File: src/rtl/clk_div_phy_pkg.sv
// Shared PHY constants for the clock divider, serializer and deserializer blocks.
// Holds divider/wrap-counter widths and the terminal divider count.
package clk_div_phy_pkg;

  localparam int DIV_W  = 3;
  localparam int LOCK_W = 4;

  localparam logic [DIV_W-1:0] DIV_MAX = DIV_W'((1 << DIV_W) - 1);

endpackage

File: src/rtl/clk_div_phy.sv
// Divide-by-2/4/8 clock generator with period strobe and lock flag; outputs are flop-direct, 1-cycle latency.
// No backpressure: enable=0 freezes all state and suppresses the strobe.
module clk_div_phy
  import clk_div_phy_pkg::*;
#(
  parameter int LOCK_PERIODS = 1
) (
  input  logic             clk_in,
  input  logic             reset,
  input  logic             enable,
  output logic             clk_out_4f,
  output logic             clk_out_2f,
  output logic             clk_out_f,
  output logic             stb_f,
  output logic [DIV_W-1:0] phase,
  output logic             locked
);

  localparam logic [LOCK_W-1:0] LOCK_TGT = LOCK_W'(LOCK_PERIODS);

  logic [DIV_W-1:0]  cnt;
  logic [LOCK_W-1:0] wrap_cnt;
  logic [LOCK_W-1:0] wrap_cnt_nxt;
  logic              stb_q;
  logic              locked_q;
  logic              wrap;

  assign wrap = enable && (cnt == DIV_MAX);

  always_comb begin
    wrap_cnt_nxt = wrap_cnt;
    if (wrap && (wrap_cnt != LOCK_TGT)) begin
      wrap_cnt_nxt = wrap_cnt + 1'b1;
    end
  end

  // The strobe is registered from the wrap condition, so a reset-induced zero never pulses it.
  always_ff @(posedge clk_in) begin
    if (reset) begin
      cnt      <= '0;
      wrap_cnt <= '0;
      stb_q    <= 1'b0;
      locked_q <= 1'b0;
    end else begin
      stb_q <= wrap;
      if (enable) begin
        cnt      <= cnt + 1'b1;
        wrap_cnt <= wrap_cnt_nxt;
        locked_q <= locked_q | (wrap_cnt_nxt == LOCK_TGT);
      end
    end
  end

  assign clk_out_4f = cnt[0];
  assign clk_out_2f = cnt[1];
  assign clk_out_f  = cnt[2];
  assign phase      = cnt;
  assign stb_f      = stb_q;
  assign locked     = locked_q;

endmodule

File: config.mk
export PLATFORM = asap7
export DESIGN_NAME = clk_div_phy
export DESIGN_NICKNAME = d
export VERILOG_FILES = /design/src/rtl/clk_div_phy_pkg.sv /design/src/rtl/clk_div_phy.sv
export SDC_FILE = /design/constraint.sdc
export NUM_CORES = 1
export LEC_CHECK = 0
export BUFFER_PORTS_ARGS = -buffer_cell BUFx4_ASAP7_75t_R
export CAP_MARGIN = 20
export CORE_AREA = 2 2 6.1 6.3
export CORNER = TC
export DETAILED_ROUTE_END_ITERATION = 10
export DIE_AREA = 0 0 8.1 8.3
export HOLD_SLACK_MARGIN = 2.0
export SYNTH_ARGS = -nofsm -noshare
export SYNTH_HDL_FRONTEND = slang
export SYNTH_SLANG_ARGS = --single-unit
File: constraint.sdc
# times in ps, capacitances in fF
create_clock -name clk_in -period 255 [get_ports clk_in]
set_input_delay 51 -clock clk_in [delete_from_list [all_inputs] [get_ports clk_in]]
set_output_delay 51 -clock clk_in [all_outputs]
set_load 0.5 [all_outputs]
Word level (Yosys, flattened, before mapping)
Cells that the tools add are included.
Widths: inputs -> output; s select.
{"block": "word_totals", "register_bits": 9, "in_bits": 3, "out_inout_bits": 8, "elab_cells": 13}
{"block": "op_classes", "add_sub_neg": 2, "eq_ne": 3, "mux": 1, "n_bitwise": 1, "n_reduce_logical": 2}
{"op": "$add 4x1->4 const B", "n": 1}
{"op": "$eq 4x1->1 const B", "n": 1}
{"op": "$mux 4", "n": 1}
{"op": "$ne 4x1->1 const B", "n": 1}
{"op": "$add 3x1->3 const B", "n": 1}
{"op": "$eq 3x3->1 const B", "n": 1}
{"op": "$logic_and 1x1->1", "n": 2}
{"op": "$or 1x1->1", "n": 1}

Depth between registers and ports, before layout
Gate-level depths: netlist of run 1.
{"block": "logic_depth", "word_depth": 6, "mapped_depth": 5}

Least setup slack after synthesis of run 1
Ideal clock, no wire load.
{"block": "synth_timing", "path_kind": "register to register", "from": "register cnt[0] (netlist: phase[0])", "to": "register wrap_cnt[1]", "setup_time_ps": 21.0, "arrival_time_ps": 175.2, "setup_slack_ps": 58.8, "stages_incl_launch_ff": 5, "n_path_buf": 1, "synth_period_minus_slack_ps": 196.2, "cell_sequence": "DFFHQNx1 > OR4x1 > BUFx6f > OR4x1 > AOI21x1"}
{"block": "synth_between", "elab_chain_cells": 4}
{"item": "start, declared", "line_no": "clk_div_phy.sv:21", "source": "logic [DIV_W-1:0] cnt;"}
{"item": "start signal, assigned", "line_no": "clk_div_phy.sv:47", "source": "cnt <= cnt + 1'b1;"}
{"item": "$eq 3x3->1", "line_no": "clk_div_phy.sv:28", "source": "assign wrap = enable && (cnt == DIV_MAX);"}
{"item": "$logic_and 1x1->1", "line_no": "clk_div_phy.sv:28"}
{"item": "$logic_and 1x1->1", "line_no": "clk_div_phy.sv:32", "source": "if (wrap && (wrap_cnt != LOCK_TGT)) begin"}
{"item": "$mux 4", "line_no": "clk_div_phy.sv:32"}
{"item": "end signal, assigned", "line_no": "clk_div_phy.sv:48", "source": "wrap_cnt <= wrap_cnt_nxt;"}
{"item": "end, declared", "line_no": "clk_div_phy.sv:22", "source": "logic [LOCK_W-1:0] wrap_cnt;"}
No other way between the ends.
A chain may end at the register's enable or synchronous reset.

Final worst setup path of run 1
Ends and elaborated chain as after synthesis.

==> impl_results.md, run 1 <==
* CTS tree: built
* CP max stage delay at 72 ps
* Clock Path Buffers at 2
* Row count at 15
* GRT Overall Usage at approximately 2%
* Power, Total at around 83 µW
* Endpoints failing setup at 0
* Congestion Overflow GR at 0
* Max_slew headroom at 75.0%
* # diodes at 0
* Total CTS buffers at 3
* Number of synthesized register bits at 9
* ANT nets after route at 0
* Area growth, synth to finish at 26.4%
* Post-synth top area cell: DFFHQNx1
* Startpoint types: flip-flop
* DRT Pass-1 Iters at 2
* Initial core utilization at ~39%
* CP endpoint kind: flip-flop
* Clock skew at between 2 and 2.5 ps
* Most frequent CP cell: OR4x1
* CTS root buffer: BUFx2
* Cts repair resizes at 0
* Count of different cell masters after synthesis at 18
* Post-layout net count at 63
* Initial DRC count at 3
* Post-DP HPWL at 79.8 µm
* DRC at 0
* Max Fclk at approximately 4.8 GHz
* Cell area after synthesis at between 6 and 7 µm²
* Required @ worst endpoint at 282 ps
* Max-slew violations at 0
* Htree depth at 1
* VDD IR max at 1.85 mV
* Postcts setup bufs at 0
* Hold Vio Cnt, Final at 0
* Die Span X at 8.10 µm
* Total Routed Length at 98 µm
* RSZ-0062 raised after global routing: false
* Lkg Pwr at 0.00736 µW
* Power Density at roughly 10000 nW/µm²
* Post-route minimum period at 210 ps
* Post-Synthesis Cells at 51
* Filler cells at between 80 and 90
* First-pass GRT wire length at 168 µm
* Gp weighted congestion at 0.476
* Share of layout cells above drive strength 1 at between 30% and 40%
* Share of the synthesized area in the top cell type at a little over two fifths
* Vias in the first global route at 385
* Vias per cell at 4.49
* Crit path DAT at roughly 240 ps
* Min-Delay Path Class: input pin to flip-flop
* Reg clk slew, reported paths at roughly 18 ps
* Syn Nets at 54
* Via Count at 400
* Mean routed wirelength per cell at 1.10 µm
* Core area at 16.2 µm²
* Final Cycle Share at 82.5%
* Worst-margin pin slew at 80.1 ps
* Max cap viols at 0
* Multi-input logic area at 2.77 µm²
* Crit path max-delay family: simple AND/OR/NAND/NOR gates
* Skew-Pair Late Insertion Delay at between 30 and 40 ps
* Worst-path maximum fanout at 10
* Synth area leaders: DFFHQNx1, AO21x1, AOI21x1, OAI21x1, INVx1
* Seq. cell area at 2.62 µm²
* CTS sink cnt at 9
* Post-synthesis sequential area ratio at 41.8%
* Avg Cell Area, Syn at 0.123 µm²
* IO Count at 11
* Die Span Y at 8.30 µm
* Crit path cell chain: OR4x1 -> OR4x1 -> AOI21x1
* CP max-delay cell: OR4x1
* IO Port Bufs at 10
* Post-CTS Hold Buffers at 0
* Outcome: finished clean
* WP buf/inv at 0
* Die area at 67.2 µm²
* Setup CP Type: flip-flop to flip-flop
* Largest net degree at the start of global routing at 11
* Ys Warns at 1
* Setup TNS at 0 ps
## worst paths after layout
kind / cells past startpoint / slack [ps] / to / startpoint
max: 3 / 45 / wrap_cnt[1] / phase[0]
min: 2 / 32 / locked / reset
min reg2reg: 1 / 53 / locked / locked
max reg2reg: 3 / 45 / wrap_cnt[1] / phase[0]
## layout make-up
cell class	count	area share, %
repair buffers	10	12.8
clock buffers	4	3.67
multi-input cells	28	34.9
inverters	8	4.59
flip-flops and latches	9	33.0
well taps	30	11.0
## Yosys cell counts, drive strengths merged
master,count
BUF,6
AND2,2
NOR2,3
OR4,2
OR2,1
AO21,4
OR3,3
XNOR2,1
OA21,1
AND3,3
OAI21,3
DFFHQN,9
INV,8
NAND2,2
AOI21,3
## cell usage in the layout, fill, tap and decap left out
cell	synthesis	routed
NOR2x1	3	3
XNOR2x2	1	1
OR4x1	2	2
AOI21x1	3	3
INVx2	1	1
AND3x1	3	3
DFFHQNx1	9	9
AND2x2	2	2
OR3x1	3	3
NAND2x1	2	2
OR2x4	1	1
BUFx2	4	4
AO21x1	4	4
OA21x2	1	1
BUFx4	0	10
OAI21x1	3	3
INVx1	7	7
## layer usage
| layer | GRT usage [%] | up-vias | wire (µm) |
|---|---|---|---|
| M3 | 3.25 | 21 | 41 |
| M5 | 1.62 | 0 | 7 |
| M6 | 0 | 0 | 0 |
| M7 | 0 | - | 0 |
| M2 | 3.94 | 193 | 40 |
| M1 | - | 175 | - |
| M4 | 1.32 | 11 | 8 |
## registers in the layout (all words and copies together) (netlist names)
name	count
wrap_cnt	4
phase	3
locked	1
stb_f	1
## per-stage QoR
stage / hold slack, ps / utilization, % / worst slack [ps] / instances / area [µm²]
floorplan: 51.9 / - / 58.8 / 51 / 6.28
global placement: 53.3 / 47.3 / 25.8 / 85 / 7.65
detailed placement: 53.9 / 47.3 / 24.8 / 85 / 7.65
CTS: 30.8 / 49.1 / 41.5 / 89 / 7.95
global route: 31.0 / 49.1 / 37.4 / 89 / 7.95
finish: 32.0 / 49.1 / 44.5 / 89 / 7.95
## worst register-to-register path, stage delays in order (launching register included)
cell,delay [ps]
DFFHQNx1,63
OR4x1,72
OR4x1,50
AOI21x1,13
## report_power, final
part           switching (µW)  internal [µW]  total [µW]
combinational            3.11           5.46        8.58
sequential              0.926           43.1        44.0
clock                    14.5           15.8        30.4
## logic make-up (layout without fill, tap and decap cells)
group | count (synthesis) | in the layout | share of synthesized area [%]
and+or+nand+nor | 16 | 16 | 23.2
buffers and inverters | 14 | 22 | 14.2
AOI/OAI and AO/OA | 11 | 11 | 18.3
DFF | 9 | 9 | 41.8
xor gates and xnor gates | 1 | 1 | 2.55
Power figures use the tool's default switching activity.
==> run 2: changes to the inputs <==
- clock period: 255 -> 220 ps (I/O delays scaled with it)
==> run 2 against run 1 <==
Utilization increased by 2.0 points. Sequential share of layout area is 1.3 points lower. Combinational power rose by 32%. Final cell count increased by 3.4%. Total power is 17% higher. Hold slack lost 6.2 ps. Clock skew up 0.12 ps. Critical endpoint is now phase[0]. Highest routed layer unchanged.
==> impl_results.md, run 2 (synthesized netlist as in run 1, its figures left out) <==
* Filler cells at 97
* Die Span X at 8.10 µm
* DRT Pass-1 Iters at 2
* GRT Overall Usage at ~2.1%
* Post-DP HPWL at 84.4 µm
* RSZ-0062 raised after global routing: false
* Power Density at 11700 nW/µm²
* Seq. cell area at 2.62 µm²
* ANT nets after route at 0
* Largest net degree at the start of global routing at 11
* Startpoint types: flip-flop
* Setup TNS at 0 ps
* Area growth, synth to finish at 31.6%
* Max reg flops at 4
* Final Cycle Share at 91.0%
* Setup CP Type: flip-flop to primary output
* Post-layout net count at 66
* Max cap viols at 0
* Most frequent cells in the layout: BUFx4, DFFHQNx1, INVx1, AO21x1, BUFx2
* Post-route minimum period at 200 ps
* CTS tree: built
* Min-Delay Path Class: input pin to flip-flop
* Total CTS buffers at 3
* Setup WS post-layout at between 15 and 20 ps
* First-pass GRT wire length at 169 µm
* Power, Total at 96.7 µW
* Largest Register: wrap_cnt
* Reg clk slew, reported paths at 18 ps
* Core area at between 15 and 20 µm²
* Hold Vio Cnt, Final at 0
* Postcts setup bufs at 0
* Lkg Pwr at between 0.008 and 0.009 µW
* Die area at 67.2 µm²
* CP endpoint kind: primary output
* DRC at 0
* Multi-input logic area at ~2.8 µm²
* IO Port Bufs at 10
* VDD IR max at between 2 and 3 mV
* Clock Path Buffers at 2
* Htree depth at 1
* Max-slew violations at 0
* Setup WS pre-CTS at 9.73 ps
* Vias in the first global route at 398
* Worst-path maximum fanout at 3
* CTS sink cnt at 9
* Congestion Overflow GR at 0
* Endpoints failing setup at 0
* Die Span Y at 8.30 µm
* Row count at 15
* Share of layout cells above drive strength 1 at 37.1%
* Skew-Pair Late Insertion Delay at slightly below 40 ps
* Clock skew at 2.19 ps
* Cts repair resizes at 0
* Total Routed Length at 98 µm
* Required @ worst endpoint at 176 ps
* Outcome: finished clean
* Max Fclk at 5.00 GHz
* Via Count at 401
* Vias per cell at 4.36
* Gp weighted congestion at 0.482
* Initial core utilization at 38.8%
* Post-CTS Hold Buffers at 0
* Commonest non-fill, non-tap cell in the layout: BUFx4
* # diodes at 0
* Initial DRC count at 8
* Worst-margin pin slew at 65.8 ps
* Crit path DAT at 156 ps
* IO Count at 11
* Mean routed wirelength per cell at 1.07 µm
* Max_slew headroom at 79.4%
* CTS root buffer: BUFx2
==> run 2: cell count changes in the layout (fill, tap and decap cells not counted) <==
cell and delta:
BUFx3 +2, BUFx6f +1
==> run 2: worst paths after layout <==
| check | startpoint | end | slack, ps | cells after the start |
|---|---|---|---|---|
| worst max-delay path | phase[0] | phase[0] | 20 | 3 |
| worst min-delay path | reset | locked | 26 | 2 |
| worst max register to register | phase[1] | wrap_cnt[1] | 27 | 4 |
| worst min register to register | locked | locked | 53 | 1 |
==> run 2: per-layer routing <==
metal  part of all wire, %  wire (µm)  track usage, %  vias to the layer above
M7                       0          0               0                        -
M6                       0          0               0                        0
M2                      42         41            3.78                      192
M4                     6.1          6            1.50                       12
M3                      44         43            3.67                       16
M5                     7.1          7            1.24                        0
M1                       -          -               -                      181
==> run 2: metrics by stage <==
stage | hold WS, ps | cell area, µm² | cells | util (%)
floorplan | 51.9 | 6.28 | 51 | -
global placement | 53.1 | 7.98 | 88 | 49.3
global route | 24.4 | 8.27 | 92 | 51.1
detailed placement | 53.6 | 7.98 | 88 | 49.3
finish | 25.8 | 8.27 | 92 | 51.1
CTS | 24.4 | 8.27 | 92 | 51.1
==> run 2: layout make-up <==
| type | count | area share [%] |
|---|---|---|
| Multi-Input combinational cell | 28 | 33.5 |
| Sequential cell | 9 | 31.7 |
| Timing Repair Buffer | 13 | 16.2 |
| Tap cell | 30 | 10.6 |
| Inverter | 8 | 4.41 |
| Clock buffer | 4 | 3.53 |
==> run 2: report_power, final <==
| part | switching [µW] | total [µW] | internal [µW] |
|---|---|---|---|
| clock network | 16.3 | 34.7 | 18.4 |
| logic | 4.19 | 11.3 | 7.13 |
| registers | 0.700 | 50.7 | 50.0 |
==> run 2: critical path: stages, from the launching register on <==
cell	delay, ps
DFFHQNx1	54
BUFx3	25
INVx1	13
BUFx4	26
==> run 3: changes to the inputs <==
- RECOVER_POWER: not set -> 50
==> run 3 against run 2 <==
First-iteration DRC count unchanged. Die area unchanged. Global-route usage unchanged. Flip-flop and latch count unchanged. Routed wire length up 1.0%. Cell area down 1.1%. Utilization down 0.54 points. Clock-buffer cell count unchanged. Critical endpoint unchanged. Highest routed layer unchanged.
==> impl_results.md, run 3 (synthesized netlist as in run 1, its figures left out) <==
* Lkg Pwr at between 0.007 and 0.008 µW
* Core area at 16.2 µm²
* Row count at 15
* Crit path max-delay family: buffers and inverters
* Max-slew violations at 0
* Placed cells at 88
* IO Count at 11
* Min-Delay Path Class: input pin to flip-flop
* Skew-Pair Late Insertion Delay at 38 ps
* Max_slew headroom at 79.4%
* Initial DRC count at 8
* Total Routed Length at about 100 µm
* Largest Register: wrap_cnt
* Worst-path maximum fanout at 3
* Post-CTS Hold Buffers at 0
* Outcome: finished clean
* DRT Pass-1 Iters at 2
* Share of layout cells above drive strength 1 at 37.1%
* Hold Slack at between 20 and 30 ps
* WP buf/inv at 3
* Startpoint types: flip-flop
* Setup TNS at 0 ps
* CTS root buffer: BUFx2
* Via Count at about 400
* Power Density at 11800 nW/µm²
* CP max stage delay at 54 ps
* Setup WS pre-CTS at 9.73 ps
* Initial core utilization at 38.8%
* Mean routed wirelength per cell at roughly 1.1 µm
* Max Fclk at 4.94 GHz
* Vias in the first global route at about 400
* VDD IR max at 2.78 mV
* CTS sink cnt at 9
* Congestion Overflow GR at 0
* Die area at 67.2 µm²
* Total CTS buffers at 3
* Hold Vio Cnt, Final at 0
* CP endpoint kind: primary output
* Postcts setup bufs at 0
* Final Cycle Share at 92.1%
* Max cap viols at 0
* Crit path cell chain: BUFx2 -> INVx1 -> BUFx4
* Setup CP Type: flip-flop to primary output
* Worst-margin pin slew at ~66 ps
* Crit path DAT at 159 ps
* Reg clk slew, reported paths at 18 ps
* Post-layout net count at between 60 and 70
* CTS tree: built
* Area growth, synth to finish at 30.2%
* DRC at 0
* Die Span X at 8.10 µm
* Clock skew at 2.19 ps
* Gp weighted congestion at 0.482
* Vias per cell at 4.38
* Final Non-Filler Cells at 92
* Flop2flop setup slack at 18 ps
* RSZ-0062 raised after global routing: false
* First-pass GRT wire length at ~170 µm
* Clock Path Buffers at 2
* Required @ worst endpoint at 176 ps
* Endpoints failing setup at 0
* # diodes at 0
* Post-DP HPWL at roughly 84 µm
* GRT Overall Usage at 2.06%
* Post-route minimum period at 203 ps
* ANT nets after route at 0
* Htree depth at 1
* Max reg flops at 4
* Commonest non-fill, non-tap cell in the layout: BUFx4
* CP max-delay cell: DFFHQNx1
* Cts repair resizes at 0
* Die Span Y at between 8 and 9 µm
* Setup WS post-layout at 17.5 ps
* IO Port Bufs at 10
* Most frequent cells in the layout: BUFx4, DFFHQNx1, INVx1, BUFx2, AO21x1
* Largest net degree at the start of global routing at 11
## run 3: area by class of cell
class / count / area, µm²
Inverter: 8 / 0.365
Clock buffer: 4 / 0.292
Sequential cell: 9 / 2.62
Multi-Input combinational cell: 28 / 2.77
Timing Repair Buffer: 13 / 1.25
Tap cell: 30 / 0.875
Fill cell: 100 / 8.00
## run 3: worst paths after layout
check                 from  cells past startpoint     endpoint
setup / recovery  phase[0]                      3     phase[0]
hold reg to reg     locked                      1       locked
setup reg to reg  phase[1]                      4  wrap_cnt[1]
hold / removal       reset                      2       locked
## run 3: layer usage
metal / vias up / wire, µm / global-route usage [%] / share of wire (%)
M4: 12 / 6 / 1.50 / 6.1
M1: 181 / - / - / -
M5: 0 / 6 / 1.24 / 6.1
M3: 16 / 44 / 3.67 / 44
M6: 0 / 0 / 0 / 0
M7: - / 0 / 0 / 0
M2: 194 / 41 / 3.78 / 41
## run 3: per-stage QoR
| stage | utilization [%] | area [µm²] | power [µW] |
|---|---|---|---|
| 2_1_floorplan | - | 6.28 | 58.9 |
| 3_3_place_gp | 49.3 | 7.98 | 63.9 |
| 3_5_place_dp | 49.3 | 7.98 | 63.9 |
| 4_1_cts | 51.1 | 8.27 | 97.7 |
| 5_1_grt | 50.5 | 8.18 | 99.6 |
| 6_report | 50.5 | 8.18 | 96.5 |
## run 3: worst reg2reg max path: stages (launching register included)
cell	delay, ps
DFFHQNx1	59
OR4x1	39
BUFx2	33
OR4x1	45
AOI21x1	12
## run 3: report_power, final
part | total, µW | switching [µW] | leakage, µW | internal [µW]
clock | 34.7 | 16.3 | 0.000273 | 18.4
sequential | 50.7 | 0.682 | 0.00198 | 50.0
combinational | 11.1 | 4.19 | 0.00553 | 6.91
total | 96.5 | 21.2 | 0.00779 | 75.3
